--- config.mk ---
export PLATFORM = asap7
export DESIGN_NAME = gige_mdio_master
export DESIGN_NICKNAME = d
export VERILOG_FILES = /design/src/rtl/gige_mdio_master.sv
export SDC_FILE = /design/constraint.sdc
export NUM_CORES = 1
export LEC_CHECK = 0
export BUFFER_PORTS_ARGS = -buffer_cell BUFx4_ASAP7_75t_R
export CELL_PAD_IN_SITES_DETAIL_PLACEMENT = 0
export CELL_PAD_IN_SITES_GLOBAL_PLACEMENT = 1
export CORE_MARGIN = 1
export CORE_UTILIZATION = 41
export CORNER = TC
export CTS_CLUSTER_SIZE = 12
export DETAILED_ROUTE_END_ITERATION = 7
export PLACE_DENSITY_LB_ADDON = 0.15
export SLEW_MARGIN = 20
export SYNTH_ARGS = -nofsm -noshare
export SYNTH_HDL_FRONTEND = slang
export SYNTH_SLANG_ARGS = --single-unit
export TNS_END_PERCENT = 50
--- constraint.sdc ---
# times in ps, capacitances in fF
create_clock -name clk_50 -period 410 [get_ports clk_50]
set_input_delay 82 -clock clk_50 [delete_from_list [all_inputs] [get_ports clk_50]]
set_output_delay 82 -clock clk_50 [all_outputs]
set_load 2 [all_outputs]
--- src/rtl/gige_mdio_master.sv ---
`timescale 1ns/1ps
// Clause 22 MDIO master: serialises one register read or write per command onto MDC/MDIO.
// Define MDIO_PREAMBLE_SUPPRESS_EN to send the 32-bit preamble only on the first frame after reset.
module gige_mdio_master #(
  parameter int CLK_DIV = 20
) (
  input  logic        clk_50,
  input  logic        reset_n,
  input  logic        cmd_valid,
  output logic        cmd_ready,
  input  logic        cmd_write,
  input  logic [4:0]  cmd_phy_addr,
  input  logic [4:0]  cmd_reg_addr,
  input  logic [15:0] cmd_wdata,
  output logic        rsp_valid,
  output logic [15:0] rsp_rdata,
  output logic        rsp_error,
  output logic        mdc,
  output logic        mdio_o,
  output logic        mdio_oe,
  input  logic        mdio_i
);

  localparam logic [8:0] HALF_LAST = 9'(CLK_DIV - 1);
  localparam logic [8:0] BIT_LAST  = 9'(2 * CLK_DIV - 1);

  typedef enum logic [2:0] {
    S_IDLE, S_PRE, S_HDR, S_TA, S_DATA, S_GAP, S_DONE
  } state_e;

  state_e      state_q;
  logic [8:0]  div_q;
  logic [4:0]  bit_q;
  logic [31:0] tx_q;
  logic        wr_q;
  logic [15:0] rx_q;
  logic        ta_q;
  logic        sync1_q;
  logic        sync2_q;
  logic        mdc_q;
  logic        mdio_o_q;
  logic        mdio_oe_q;
  logic        cmd_ready_q;
  logic        rsp_valid_q;
  logic [15:0] rsp_rdata_q;
  logic        rsp_error_q;

  logic [31:0] tx_d;
  logic [31:0] tx_shift;
  logic        skip_pre;
  logic        bit_end;

  // ST, OP, PHYAD, REGAD, TA and data in wire order; read TA/data slots are never driven.
  assign tx_d     = {2'b01, (cmd_write ? 2'b01 : 2'b10), cmd_phy_addr, cmd_reg_addr,
                     2'b10, (cmd_write ? cmd_wdata : 16'h0000)};
  assign tx_shift = {tx_q[30:0], 1'b0};
  assign bit_end  = (div_q == BIT_LAST);

`ifdef MDIO_PREAMBLE_SUPPRESS_EN
  logic pre_done_q;

  always_ff @(posedge clk_50 or negedge reset_n) begin
    if (!reset_n) begin
      pre_done_q <= 1'b0;
    end else if (state_q == S_IDLE && cmd_valid) begin
      pre_done_q <= 1'b1;
    end
  end

  assign skip_pre = pre_done_q;
`else
  assign skip_pre = 1'b0;
`endif

  always_ff @(posedge clk_50 or negedge reset_n) begin
    if (!reset_n) begin
      sync1_q <= 1'b1;
      sync2_q <= 1'b1;
    end else begin
      sync1_q <= mdio_i;
      sync2_q <= sync1_q;
    end
  end

  always_ff @(posedge clk_50 or negedge reset_n) begin
    if (!reset_n) begin
      state_q     <= S_IDLE;
      div_q       <= '0;
      bit_q       <= '0;
      tx_q        <= '0;
      wr_q        <= 1'b0;
      rx_q        <= '0;
      ta_q        <= 1'b0;
      mdc_q       <= 1'b0;
      mdio_o_q    <= 1'b1;
      mdio_oe_q   <= 1'b0;
      cmd_ready_q <= 1'b1;
      rsp_valid_q <= 1'b0;
      rsp_rdata_q <= '0;
      rsp_error_q <= 1'b0;
    end else begin
      rsp_valid_q <= 1'b0;
      case (state_q)
        S_IDLE: begin
          if (cmd_valid) begin
            wr_q        <= cmd_write;
            cmd_ready_q <= 1'b0;
            div_q       <= '0;
            bit_q       <= '0;
            mdc_q       <= 1'b0;
            mdio_oe_q   <= 1'b1;
            if (skip_pre) begin
              state_q  <= S_HDR;
              mdio_o_q <= tx_d[31];
              tx_q     <= {tx_d[30:0], 1'b0};
            end else begin
              state_q  <= S_PRE;
              mdio_o_q <= 1'b1;
              tx_q     <= tx_d;
            end
          end
        end

        S_DONE: begin
          state_q     <= S_IDLE;
          cmd_ready_q <= 1'b1;
        end

        default: begin
          if (div_q == HALF_LAST) begin
            mdc_q <= 1'b1;
          end
          if (!bit_end) begin
            div_q <= div_q + 9'd1;
          end else begin
            // Bit boundary: MDC falls and the next bit is presented.
            div_q <= '0;
            mdc_q <= 1'b0;
            case (state_q)
              S_PRE: begin
                if (bit_q == 5'd31) begin
                  state_q  <= S_HDR;
                  bit_q    <= '0;
                  mdio_o_q <= tx_q[31];
                  tx_q     <= tx_shift;
                end else begin
                  bit_q <= bit_q + 5'd1;
                end
              end

              S_HDR: begin
                tx_q <= tx_shift;
                if (bit_q == 5'd13) begin
                  state_q <= S_TA;
                  bit_q   <= '0;
                  if (wr_q) begin
                    mdio_o_q <= tx_q[31];
                  end else begin
                    mdio_oe_q <= 1'b0;
                    mdio_o_q  <= 1'b1;
                  end
                end else begin
                  bit_q    <= bit_q + 5'd1;
                  mdio_o_q <= tx_q[31];
                end
              end

              S_TA: begin
                tx_q <= tx_shift;
                if (wr_q) begin
                  mdio_o_q <= tx_q[31];
                end
                if (bit_q == 5'd1) begin
                  ta_q    <= sync2_q;
                  state_q <= S_DATA;
                  bit_q   <= '0;
                end else begin
                  bit_q <= bit_q + 5'd1;
                end
              end

              S_DATA: begin
                rx_q <= {rx_q[14:0], sync2_q};
                tx_q <= tx_shift;
                if (bit_q == 5'd15) begin
                  state_q   <= S_GAP;
                  bit_q     <= '0;
                  mdio_oe_q <= 1'b0;
                  mdio_o_q  <= 1'b1;
                end else begin
                  bit_q <= bit_q + 5'd1;
                  if (wr_q) begin
                    mdio_o_q <= tx_q[31];
                  end
                end
              end

              default: begin
                state_q     <= S_DONE;
                rsp_valid_q <= 1'b1;
                rsp_rdata_q <= wr_q ? 16'h0000 : rx_q;
                rsp_error_q <= wr_q ? 1'b0 : ta_q;
              end
            endcase
          end
        end
      endcase
    end
  end

  assign cmd_ready = cmd_ready_q;
  assign rsp_valid = rsp_valid_q;
  assign rsp_rdata = rsp_rdata_q;
  assign rsp_error = rsp_error_q;
  assign mdc       = mdc_q;
  assign mdio_o    = mdio_o_q;
  assign mdio_oe   = mdio_oe_q;

endmodule

--- asap7_excerpts/config.mk ---
# Some lines of asap7/config.mk
# A value set with ?= is a default, which the design's own settings replace.
export DONT_USE_CELLS          = *x1p*_ASAP7* *xp*_ASAP7*
export DONT_USE_CELLS          += SDF* ICG*
export PLACE_DENSITY ?= 0.60
export MIN_ROUTING_LAYER       ?= M2
export MIN_CLK_ROUTING_LAYER   ?= M4
export MAX_ROUTING_LAYER       ?= M7
--- asap7_excerpts/tech.lef ---
# Some lines of asap7/lef/asap7_tech_1x_201209.lef
LAYER M2
  TYPE ROUTING ;
  DIRECTION HORIZONTAL ;
  WIDTH 0.018 ;
  PITCH 0.045 0.036 ;
END M2
LAYER M3
  TYPE ROUTING ;
  DIRECTION VERTICAL ;
  PITCH 0.036 ;
  WIDTH 0.018 ;
END M3
LAYER M4
  TYPE ROUTING ;
  DIRECTION HORIZONTAL ;
  PITCH 0.048 ;
  WIDTH 0.024 ;
END M4
LAYER M5
  TYPE ROUTING ;
  DIRECTION VERTICAL ;
  PITCH 0.048 ;
  WIDTH 0.024 ;
END M5
LAYER M6
  TYPE ROUTING ;
  DIRECTION HORIZONTAL ;
  PITCH 0.064 ;
  WIDTH 0.032 ;
END M6
LAYER M7
  TYPE ROUTING ;
  DIRECTION VERTICAL ;
  PITCH 0.064 ;
  WIDTH 0.032 ;
  TYPE ROUTING ;
  DIRECTION VERTICAL ;
END M7
# Some lines of asap7/lef/asap7sc7p5t_28_R_1x_220121a.lef
SITE asap7sc7p5t
  CLASS CORE ;
  SIZE 0.054 BY 0.270 ;
END asap7sc7p5t
--- asap7_excerpts/setRC.tcl ---
# Some lines of asap7/setRC.tcl
# Resistance in kohm and capacitance in fF, per um of wire. Final timing uses extracted values instead.
set_layer_rc -layer M2 -resistance 4.62311E-02 -capacitance 1.84542E-01
set_layer_rc -layer M3 -resistance 3.63251E-02 -capacitance 1.53955E-01
set_layer_rc -layer M4 -resistance 2.03083E-02 -capacitance 1.89434E-01
set_layer_rc -layer M5 -resistance 1.93005E-02 -capacitance 1.71593E-01
set_layer_rc -layer M6 -resistance 1.18619E-02 -capacitance 1.76146E-01
set_layer_rc -layer M7 -resistance 1.25311E-02 -capacitance 1.47030E-01
set_wire_rc -signal -resistance 3.23151E-02 -capacitance 1.73323E-01
set_wire_rc -clock -resistance 5.13971E-02 -capacitance 1.44549E-01
--- asap7_excerpts/cells.lib ---
/* An excerpt, not the whole library; the values are those that the flow read. It holds, for a
   selection of cell families, the type with the most total area after synthesis (run 1). Some cells
   of the worst setup path after layout (run 1) are included. Delay tables are given for some arcs
   of that path, cut to the rows and columns near its slews and loads. Further tables are examples,
   with their first few index points only. Units and nominal conditions, the same in each file, are
   given once. Everything else is left out. */
/* asap7/lib/NLDM/asap7sc7p5t_AO_RVT_TT_nldm_211120.lib.gz */
library (asap7sc7p5t_AO_RVT_TT_nldm_211120) {
  delay_model : table_lookup;
  capacitive_load_unit (1,ff);
  leakage_power_unit : "1pW";
  time_unit : "1ps";
  voltage_unit : "1V";
  nom_temperature : 25;
  nom_voltage : 0.7;
  operating_conditions (PVT_0P7V_25C) {
    process : 1;
    temperature : 25;
    voltage : 0.7;
  }
  cell (AOI21x1_ASAP7_75t_R) {
    area : 0.11664;
    leakage_power () {
      value : 126.959;
    }
    pin (Y) {
      direction : output;
      function : "(!A1 * !B) + (!A2 * !B)";
    }
    pin (A1) {
      direction : input;
      capacitance : 1.11252;
    }
    pin (A2) {
      direction : input;
      capacitance : 0.963289;
    }
    pin (B) {
      direction : input;
      capacitance : 1.13437;
    }
  }
}
/* asap7/lib/NLDM/asap7sc7p5t_INVBUF_RVT_TT_nldm_220122.lib.gz */
library (asap7sc7p5t_INVBUF_RVT_TT_nldm_211120) {
  lu_table_template (delay_template_7x7_x1) {
    variable_1 : input_net_transition;
    variable_2 : total_output_net_capacitance;
  }
  cell (BUFx3_ASAP7_75t_R) {
    area : 0.08748;
    pin (Y) {
      direction : output;
      function : "A";
      timing () {
        related_pin : "A";
        timing_sense : positive_unate;
        timing_type : combinational;
        cell_rise (delay_template_7x7_x1) {
          index_1 ("10, 20, 40");
          index_2 ("5.76, 11.52, 23.04");
          values ( \
            "23.7218, 31.6066, 46.9681", \
            "26.961, 34.7612, 50.1283", \
            "32.3295, 40.228, 55.5787" \
          );
        }
      }
    }
    pin (A) {
      direction : input;
      capacitance : 0.62959;
    }
  }
  cell (INVx4_ASAP7_75t_R) {
    area : 0.08748;
    pin (Y) {
      direction : output;
      function : "!A";
      timing () {
        related_pin : "A";
        timing_sense : negative_unate;
        timing_type : combinational;
        cell_rise (delay_template_7x7_x1) {
          index_1 ("80, 160");
          index_2 ("2.88, 5.76");
          values ( \
            "20.1329, 27.3178", \
            "27.1464, 37.1948" \
          );
        }
      }
    }
    pin (A) {
      direction : input;
      capacitance : 2.33645;
    }
  }
}
/* asap7/lib/NLDM/asap7sc7p5t_SEQ_RVT_TT_nldm_220123.lib */
library (asap7sc7p5t_SEQ_RVT_TT_nldm_220123) {
  lu_table_template (delay_template_7x7) {
    variable_1 : input_net_transition;
    variable_2 : total_output_net_capacitance;
  }
  power_lut_template (passive_power_template_7x1) {
    variable_1 : input_transition_time;
  }
  cell (DFFASRHQNx1_ASAP7_75t_R) {
    area : 0.37908;
    leakage_power () {
      value : 288.555;
    }
    pin (QN) {
      direction : output;
      function : "IQN";
      timing () {
        related_pin : "CLK";
        timing_sense : non_unate;
        timing_type : rising_edge;
        cell_fall (delay_template_7x7) {
          index_1 ("20, 40");
          index_2 ("2.88, 5.76");
          values ( \
            "72.3062, 85.7377", \
            "77.9739, 91.4094" \
          );
        }
      }
    }
    pin (CLK) {
      direction : input;
      capacitance : 0.462899;
      internal_power () {
        when : "(!D * !RESETN * !SETN * !QN)";
        rise_power (passive_power_template_7x1) {
          index_1 ("5, 10");
          values ( \
            "0.267014, 0.264108" \
          );
        }
      }
    }
    pin (D) {
      direction : input;
      capacitance : 0.561679;
    }
    pin (RESETN) {
      direction : input;
      capacitance : 0.73979;
    }
    pin (SETN) {
      direction : input;
      capacitance : 1.07945;
    }
    ff (IQN,IQNN) {
      clear : "!SETN";
      clocked_on : "CLK";
      next_state : "!D";
      preset : "!RESETN";
    }
  }
}
/* asap7/lib/NLDM/asap7sc7p5t_SIMPLE_RVT_TT_nldm_211120.lib.gz */
library (asap7sc7p5t_SIMPLE_RVT_TT_nldm_211120) {
  lu_table_template (delay_template_7x7_x1) {
    variable_1 : input_net_transition;
    variable_2 : total_output_net_capacitance;
  }
  cell (AND4x1_ASAP7_75t_R) {
    area : 0.10206;
    leakage_power () {
      value : 92.1278;
    }
    pin (Y) {
      direction : output;
      function : "(A * B * C * D)";
    }
    pin (A) {
      direction : input;
      capacitance : 0.59462;
    }
    pin (B) {
      direction : input;
      capacitance : 0.552521;
    }
    pin (C) {
      direction : input;
      capacitance : 0.549304;
    }
    pin (D) {
      direction : input;
      capacitance : 0.567779;
    }
  }
  cell (OR3x1_ASAP7_75t_R) {
    area : 0.08748;
    pin (Y) {
      direction : output;
      function : "(A) + (B) + (C)";
      timing () {
        related_pin : "B";
        timing_sense : positive_unate;
        timing_type : combinational;
        cell_fall (delay_template_7x7_x1) {
          index_1 ("20, 40, 80");
          index_2 ("1.44, 2.88");
          values ( \
            "34.5532, 40.4876", \
            "39.0772, 45.0603", \
            "46.0072, 52.2006" \
          );
        }
      }
    }
    pin (A) {
      direction : input;
      capacitance : 0.591509;
    }
    pin (B) {
      direction : input;
      capacitance : 0.553062;
    }
    pin (C) {
      direction : input;
      capacitance : 0.553348;
    }
  }
  cell (OR5x1_ASAP7_75t_R) {
    area : 0.11664;
    pin (Y) {
      direction : output;
      function : "(A) + (B) + (C) + (D) + (E)";
      timing () {
        related_pin : "C";
        timing_sense : positive_unate;
        timing_type : combinational;
        cell_fall (delay_template_7x7_x1) {
          index_1 ("10, 20, 40, 80");
          index_2 ("0.72, 1.44, 2.88");
          values ( \
            "44.1317, 48.6544, 55.9246", \
            "46.1618, 50.6988, 57.9767", \
            "50.0224, 54.5835, 61.8386", \
            "56.4011, 61.1034, 68.5777" \
          );
        }
      }
    }
    pin (A) {
      direction : input;
      capacitance : 0.516661;
    }
    pin (B) {
      direction : input;
      capacitance : 0.469667;
    }
    pin (C) {
      direction : input;
      capacitance : 0.468006;
    }
    pin (D) {
      direction : input;
      capacitance : 0.468636;
    }
    pin (E) {
      direction : input;
      capacitance : 0.505944;
    }
  }
}
* After elaboration in Yosys (flattened, before gate mapping)
Index checks and enable logic that the tools add are counted.
** Word-level totals
- Flip-flop bits (word level) :: 91
- Latch bits :: 0
- Bits in writable memories :: 0
- Bits in read-only memories :: 0
- Input port bits :: 31
- Output and inout port bits :: 22
- Logic and storage cells :: 115
- Memories :: 0
** Cells by class
- Add/sub/neg operators :: 2
- $mul :: 0
- Div/mod/pow operators :: 0
- Order comparisons :: 0
- Eq/ne operators :: 20
- Shift-type cells :: 0
- Multiplexer cells :: 51
- Bitwise operators :: 3
- Reduce and logical (&&, ||, !) cells :: 23
** Operators with widths (number)
- 32-bit case mux with 2 select lines :: 2
- 32-bit two-way mux :: 3
- 16-bit two-way mux :: 2
- 5-bit two-way mux :: 6
- 5-bit case mux with 4 select lines :: 1
- 1-bit two-way mux :: 18
- 3-bit two-way mux :: 6
- 9-bit two-way mux :: 2
- 9-bit case mux with 2 select lines :: 1
- 4-bit != test (second input constant) :: 3
- 3-bit case mux with 4 select lines :: 1
- 3-bit nonzero test :: 4
- 5-bit by 4-bit == test with 1-bit output (second input constant) :: 2
- 1-bit case mux with 2 select lines :: 5
- 5-bit case mux with 2 select lines :: 1
- 5-bit AND reduction :: 2
- 9-bit by 1-bit adder with 9-bit output (second input constant) :: 1
- 9-bit by 5-bit == test with 1-bit output (second input constant) :: 1
- 9-bit by 6-bit == test with 1-bit output (second input constant) :: 1
- 3-bit != test (second input constant) :: 3
- 3-bit AND reduction :: 3
- 4-bit AND reduction :: 2
- 7-bit AND reduction :: 1
- 3-bit by 2-bit == test with 1-bit output (second input constant) :: 2
- other kinds (20) :: 26

* Logic depth before layout (Yosys ltp)
Gate-level depths: netlist (run 1).
- Depth after elaboration :: 5
- Gate-level depth with buffers :: 8
- Gate-level depth less buffers :: 6

* Least setup slack after synthesis (run 1)
OpenSTA, ideal clock, no wires.
- Path type :: flip-flop to flip-flop
- From :: reg div_q[1]
- To :: reg rsp_rdata_q[14] (netlist: rsp_rdata[14])
- Setup time :: 26.9 ps
- Data arrival time :: 282.4 ps
- Data required time :: 383.1 ps
- Path slack :: 100.6 ps
- Stages on the path, launching flop included :: 8
- Buffers on the path :: 2
- Period minus slack after synthesis :: 309.4 ps
- Path through :: DFFASRHQNx1 OR3x1 OR5x1 OR3x1 BUFx6f BUFx12f OR3x1 OAI21x1
** On the way
- Cells in the longest elaborated chain, start to end :: 2
** RTL lines
- start: declaration :: RTL line 32 : logic [8:0] div_q;
- start signal: assignment :: RTL line 134 : div_q <= div_q + 9'd1;
- 9-bit by 6-bit == test with 1-bit output :: RTL line 57 : assign bit_end = (div_q == BIT_LAST);
- 3-bit AND reduction (no line)
- end signal: assignment :: RTL line 201 : rsp_rdata_q <= wr_q ? 16'h0000 : rx_q;
- end: declaration :: RTL line 45 : logic [15:0] rsp_rdata_q;
Every way passes these cells.
A chain may end at the register's enable or synchronous reset.

* Worst setup path after layout (run 1)
- From :: reg div_q[1]
- To :: reg rsp_valid_q (netlist: rsp_valid)
** On the way
- Cells in the longest elaborated chain, start to end :: 3
** RTL lines
- 9-bit by 6-bit == test with 1-bit output :: RTL line 57
- 1-bit two-way mux :: RTL line 133 : if (!bit_end) begin
- 1-bit two-way mux :: RTL line 103 : case (state_q)
- end signal: assignment :: RTL line 98 : rsp_valid_q <= 1'b0;
- end signal: assignment :: RTL line 102 : rsp_valid_q <= 1'b0;
- end signal: assignment :: RTL line 200 : rsp_valid_q <= 1'b1;
- end: declaration :: RTL line 44 : logic rsp_valid_q;
Every way passes these cells.

* Cells and area after synthesis (run 1), for the excerpt's cell types
** Instances and area
- DFFASRHQNx1 :: number 91, area of all instances 34.496 um^2
- AOI21x1 :: number 68, area of all instances 7.932 um^2
- AND4x1 :: number 32, area of all instances 3.266 um^2
- OR3x1 :: number 27, area of all instances 2.362 um^2
- OR5x1 :: number 5, area of all instances 0.583 um^2
- BUFx3 :: number 3, area of all instances 0.262 um^2
- INVx4 :: number 1, area of all instances 0.087 um^2
- types not in the excerpt (27) :: number 275, area of all instances 23.955 um^2
- total :: number 502, area of all instances 72.944 um^2

* Worst setup path after layout (run 1), arc by arc
Loads are pin plus wire capacitance. Wire resistance can move a delay away from a plain table lookup.
** Start of the path
- Path type :: flip-flop to flip-flop
- Clock arrival at the launching flip-flop :: 65.9 ps
** Arcs
- DFFASRHQNx1 :: pins CLK->QN, edges rise->fall, input wire delay 0.0 ps, input slew 29.5 ps, fanout 5, output load 4.26 fF, cell delay 81.3 ps, arrival at the output 147.2 ps
- OR3x1 :: pins B->Y, edges fall->fall, input wire delay 0.1 ps, input slew 49.0 ps, fanout 3, output load 2.00 fF, cell delay 42.9 ps, arrival at the output 190.2 ps
- OR5x1 :: pins C->Y, edges fall->fall, input wire delay 0.2 ps, input slew 21.8 ps, fanout 3, output load 2.39 fF, cell delay 55.7 ps, arrival at the output 246.2 ps
- OR3x1 :: pins C->Y, edges fall->fall, input wire delay 0.2 ps, input slew 29.0 ps, fanout 18, output load 15.49 fF, cell delay 83.1 ps, arrival at the output 329.5 ps
- INVx4 :: pins A->Y, edges fall->rise, input wire delay 2.2 ps, input slew 117.4 ps, fanout 2, output load 1.30 fF, cell delay 18.7 ps, arrival at the output 350.4 ps
- BUFx3 :: pins A->Y, edges rise->rise, input wire delay 0.1 ps, input slew 22.6 ps, fanout 17, output load 18.99 fF, cell delay 44.0 ps, arrival at the output 394.5 ps
** End of the path
- Data arrival time :: 398.4 ps
- Data required time :: 452.9 ps
- Path slack :: 54.5 ps

==> metrics.cfg, run 1 <==
[yosys]
ys_seq_elements = 91
synthTopCellsByArea = DFFASRHQNx1 (47%), AOI21x1 (11%), AND4x1 (4.5%)
ys.flop_type = DFFASRHQNx1
yosys_warnings = 1
synth.avg_cell_area_um2 = 0.145
synth.largest_area_cell = DFFASRHQNx1
synth_cell_types = 34
synthCells = 502
synthArstFlopShare_pct = 100
syn_area_um2 = 72.9
yosysTopAreaCellShare_pct = 47.3
ys_seq_area_share_pct = 47.3

[clock_tree]
post-cts-setup-buffers = 0
cts_tree = done
cts_hold_buf = 0
clk_pin_slew_ps = 32
ctsResizeCount = 0
cts_buffers = 9
clock-root-buffer = BUFx4
clockBufferDepth = 2
cts_sinks = 91
clock_latency_ps = 67
htreeDepth = 3

[timing]
period_needed_ps = 356
layout_setup_ws_ps = 54.5
worst_slew_pin_slew_ps = 176
skew_ps = 5.22
tns_ps = 0
max_slew_margin_pct = 45.1
hold_violations = 0
setup_viol = 0
timing.final.max_slew_violations = 0
clock.fmax_ghz = 2.81
rsz0062_at_grt = no
fin_crit_sh_pct = 86.7
whs_ps = 16.7

[drt]
vias = 5156
first_pass_iters = 4
antenna_left = 0
drt-vias-per-instance = 6.99
route.detailed.drc = 0
drt_wl_total_mm = 1.43
wl_per_cell_um = 1.93
drt_iter0_drc = 168

[worst_setup_path]
cp.required_ps = 453
endpoint_kind = flip-flop
slowest_stage = OR3x1
worstSetupPathType = flip-flop to flip-flop
path_buf_inv = 2
startpoint_type = flip-flop
critPathMaxFanout = 18
worstPathArrival_ps = 398
cpLargestDelayFamily = simple AND/OR/NAND/NOR gates
max_stage_delay_ps = 83
critPathMostFrequentCell = OR3x1
crit_chain = OR3x1, OR5x1, OR3x1, INVx4, BUFx3

[final_layout]
final_cell_mix = DFFASRHQNx1 (91), TIEHIx1 (91), AOI21x1 (68)
area_delta_synth_final_pct = 17.5
final_nets = 666
drive_above_1_share_pct = 19.8
finalNonFillerCells = 738
stdcell_area_um2 = 85.7
fill_cells = 954
n_antenna_cell = 0

[hold_path]
hp-class = input pin to flip-flop

[die]
fp.dieH_um = 15.3
start_util_pct = 41.5
die_area_um2 = 235
rows = 49
fp.dieW_um = 15.3
io_pins = 53
core_um2 = 176

[placed_design]
dpl_worst_slack_ps = 59.6
port_buffers = 52
place_inst = 722
dp_hpwl_um = 966
place_congestion = 0.573
place_area_um2 = 83.8

[power]
vdd_ir_drop_max_mv = 1.64
p_leak_nw = 74.3
pwr_density_cell_nw_per_um2 = 4200

[global_routing]
overflow = 0
first_global_vias = 4864
grt_max_degree = 67
grt_pass1_wl_mm = 2.34
groute.usage.overall_pct = 7.75

[outcome]
status = completed

[run]
cap_violations = 0

[metrics by stage]
stage	util, %	power (mW)
global route	48.8	0.373
detailed placement	47.7	0.206
CTS	48.8	0.364
finish	48.8	0.360
global placement	47.7	0.206
floorplan	-	0.192
[sequential cells by signal (all words and copies together), names as in the netlist]
signal / flops
sync1_q: 1
wr_q: 1
div_q: 9
mdc: 1
cmd_ready: 1
rsp_valid: 1
sync2_q: 1
mdio_o: 1
mdio_oe: 1
rx_q: 16
rsp_rdata: 16
tx_q: 32
ta_q: 1
bit_q: 5
rsp_error: 1
state_q: 3
[cells by family after synthesis]
group	Yosys count	share of synthesized area, %
adder cells (fa/ha/maj)	2	0.360
AO/OA/AOI/OAI	145	22.5
buffers and inverters	98	8.16
flip-flops	91	47.3
XOR/XNOR	2	0.440
AND/OR/NAND/NOR	163	21.2
other	1	0.0600
[report_power, final]
part	leakage (nW)	switching [mW]	internal, mW
Sequential	15.6	0.000131	0.179
Clock	2.17	0.108	0.0529
Combinational	56.5	0.0136	0.00701
Total	74.3	0.121	0.239
[path summary, 6_finish.rpt]
kind,from,cells past startpoint,end,slack [ps]
worst min-delay path,mdio_i,1,sync1_q,17
worst min register to register,sync1_q,1,sync2_q,46
worst max register to register,div_q[1],5,rsp_valid,54
worst max-delay path,div_q[1],5,rsp_valid,54
max in group asynchronous,reset_n,2,tx_q[11],271
min in group asynchronous,reset_n,1,div_q[8],40
[metal layers]
metal	track usage (%)	wire length (µm)
M4	2.10	95
M5	2.60	42
M3	15.0	701
M6	0	0
M7	0	0
M2	18.4	588
[synth_stat cells (2+ instances only)]
cell	count
BUFx2	33
OAI22x1	2
OAI21x1	24
AND5x1	8
NOR2x1	15
OA211x2	3
NAND2x1	14
AND4x1	32
OR4x1	5
AO31x2	3
AND3x1	37
INVx1	57
AO32x1	2
BUFx3	3
OA21x2	11
AOI21x1	68
NAND3x1	4
OR2x2	3
BUFx6f	3
AND2x2	13
OR3x1	27
MAJx2	2
DFFASRHQNx1	91
AO21x1	28
OR5x1	5
[area by class of cell]
cell class / count / area, µm² / share of cell area [%]
Sequential cell: 91 / 34.5 / 40.2
Multi-Input combinational cell: 312 / 32.5 / 37.9
Timing Repair Buffer: 72 / 7.41 / 8.64
Clock buffer: 9 / 0.919 / 1.07
Inverter: 58 / 2.58 / 3.01
Tap cell: 98 / 2.86 / 3.33
Tie cell: 91 / 3.98 / 4.64
Clock inverter: 7 / 1.05 / 1.22
No activity file was read; power rests on OpenSTA's default activity.
==> run 2, diff against run 1 <==
Settings changed: REMOVE_ABC_BUFFERS from default to 1.
==> run 2 against run 1 <==
  * Sequential power barely moved
  * Count of clock-buffer cells in the layout increased by 2
  * First-iteration DRC count fell by 26%
==> metrics.cfg, run 2 (synthesis gave the netlist of run 1 again) <==
[drt]
wl_per_cell_um = 1.90
drt_wl_total_mm = 1.41
first_pass_iters = 4
drt_iter0_drc = 124
route.detailed.drc = 0
antenna_left = 0
vias = 5087
drt-vias-per-instance = 6.89

[die]
die_area_um2 = 235
start_util_pct = 41.5
io_pins = 53
fp.dieH_um = 15.3
fp.dieW_um = 15.3
core_um2 = 176
rows = 49

[final_layout]
multi_input_area_um2 = 32.5
largest_register_ffs = 32
final_nets = 666
finish.utilization_pct = 48.6
final_cell_mix = DFFASRHQNx1 (91), TIEHIx1 (91), AOI21x1 (68)
n_antenna_cell = 0
area_delta_synth_final_pct = 17.0
top_register = tx_q
drive_above_1_share_pct = 19.8
fill_cells = 949
seq_area_um2 = 34.5

[worst_setup_path]
worstPathArrival_ps = 397
slowest_stage = DFFASRHQNx1
r2r_start = div_q[1]
critPathMaxFanout = 18
cp.required_ps = 452
endpoint_kind = flip-flop
crit_chain = OR3x1, OR5x1, OR3x1, INVx4, BUFx3
critPathMostFrequentCell = OR3x1
startpoint_type = flip-flop
startpoint = div_q[1]
max_stage_delay_ps = 81
worstSetupPathType = flip-flop to flip-flop

[clock_tree]
clock-root-buffer = BUFx4
cts_tree = done
clockBufferDepth = 2
cts_buffers = 9
htreeDepth = 3
clock_latency_ps = 66
clk_pin_slew_ps = 29
ctsResizeCount = 0
cts_hold_buf = 0
cts_sinks = 91
post-cts-setup-buffers = 0

[global_routing]
first_global_vias = 4870
overflow = 0
groute.usage.overall_pct = 7.74
grt_max_degree = 71
grt_pass1_wl_mm = 2.34

[timing]
timing.final.max_slew_violations = 0
rsz0062_at_grt = no
fin_crit_sh_pct = 86.8
layout_setup_ws_ps = 54.2
hold_violations = 0
max_slew_margin_pct = 34.0
clock.fmax_ghz = 2.81
worst_slew_pin_slew_ps = 211
period_needed_ps = 356
skew_ps = 4.62
setup_viol = 0

[hold_path]
hold_path_startpoint = mdio_i
hp-class = input pin to flip-flop

[power]
vdd_ir_drop_max_mv = 1.68
pwr_density_cell_nw_per_um2 = 4120
p_leak_nw = 73.9

[placed_design]
dp_hpwl_um = 949
port_buffers = 52
dpl_worst_slack_ps = 59.9
place_congestion = 0.554

[outcome]
status = completed

[run]
cap_violations = 0

-- run 2: cell types whose count changed in the layout (fill, tap and decap cells not counted), sizes merged --
cell     change
INV          -1
BUF          +2
CKINVDC      -1
-- run 2: path summary, 6_finish.rpt --
| check | cells after the start | slack, ps | to |
|---|---|---|---|
| max | 5 | 54 | rsp_valid |
| min | 1 | 21 | sync1_q |
| max reg2reg | 5 | 54 | rsp_valid |
| min reg2reg | 1 | 47 | sync2_q |
| max in group asynchronous | 1 | 266 | mdio_o |
| min in group asynchronous | 1 | 38 | div_q[3] |
-- run 2: where the power goes --
group	internal, mW	switching, mW	leakage (nW)
registers	0.179	0.000145	15.6
logic	0.00701	0.0136	56.3
clock network	0.0583	0.0932	1.96
-- run 2: final cells by class --
cell class                      instances  share of cell area, %
Sequential cell                        91                   40.4
Multi-Input combinational cell        312                   38.0
Timing Repair Buffer                   72                   8.61
Tie cell                               91                   4.66
Tap cell                               98                   3.35
Inverter                               58                   3.02
Clock buffer                           11                   1.40
Clock inverter                          5                  0.512
-- run 2: through the flow --
| stage | instance area, µm² | total power [mW] | instances | hold WS, ps | setup TNS (ps) |
|---|---|---|---|---|---|
| 2_1_floorplan | 73.5 | 0.191 | 552 | 46.6 | -3159 |
| 3_3_place_gp | 83.7 | 0.206 | 722 | 48.2 | 0 |
| 3_5_place_dp | 83.7 | 0.206 | 722 | 47.6 | 0 |
| 4_1_cts | 85.4 | 0.356 | 738 | 18.1 | 0 |
| 5_1_grt | 85.4 | 0.365 | 738 | 15.5 | 0 |
| 6_report | 85.4 | 0.351 | 738 | 21.1 | 0 |
-- run 2: critical path, delay by kind of cell (launching register included) --
family	cells	cell delay [ps]
AND/OR/NAND/NOR	3	179
flip-flops	1	81
buffers and inverters	2	59
-- run 2: metal layers --
layer  up-vias  share of wire, %  routed length, µm  track usage, %
M7           -                 0                  0               0
M6           0                 0                  0               0
M5           0               2.2                 31            1.74
M4          34               8.0                112            2.95
M3         228                50                703            15.6
M2        2896                40                557            17.5
M1        1929                 -                  -               -
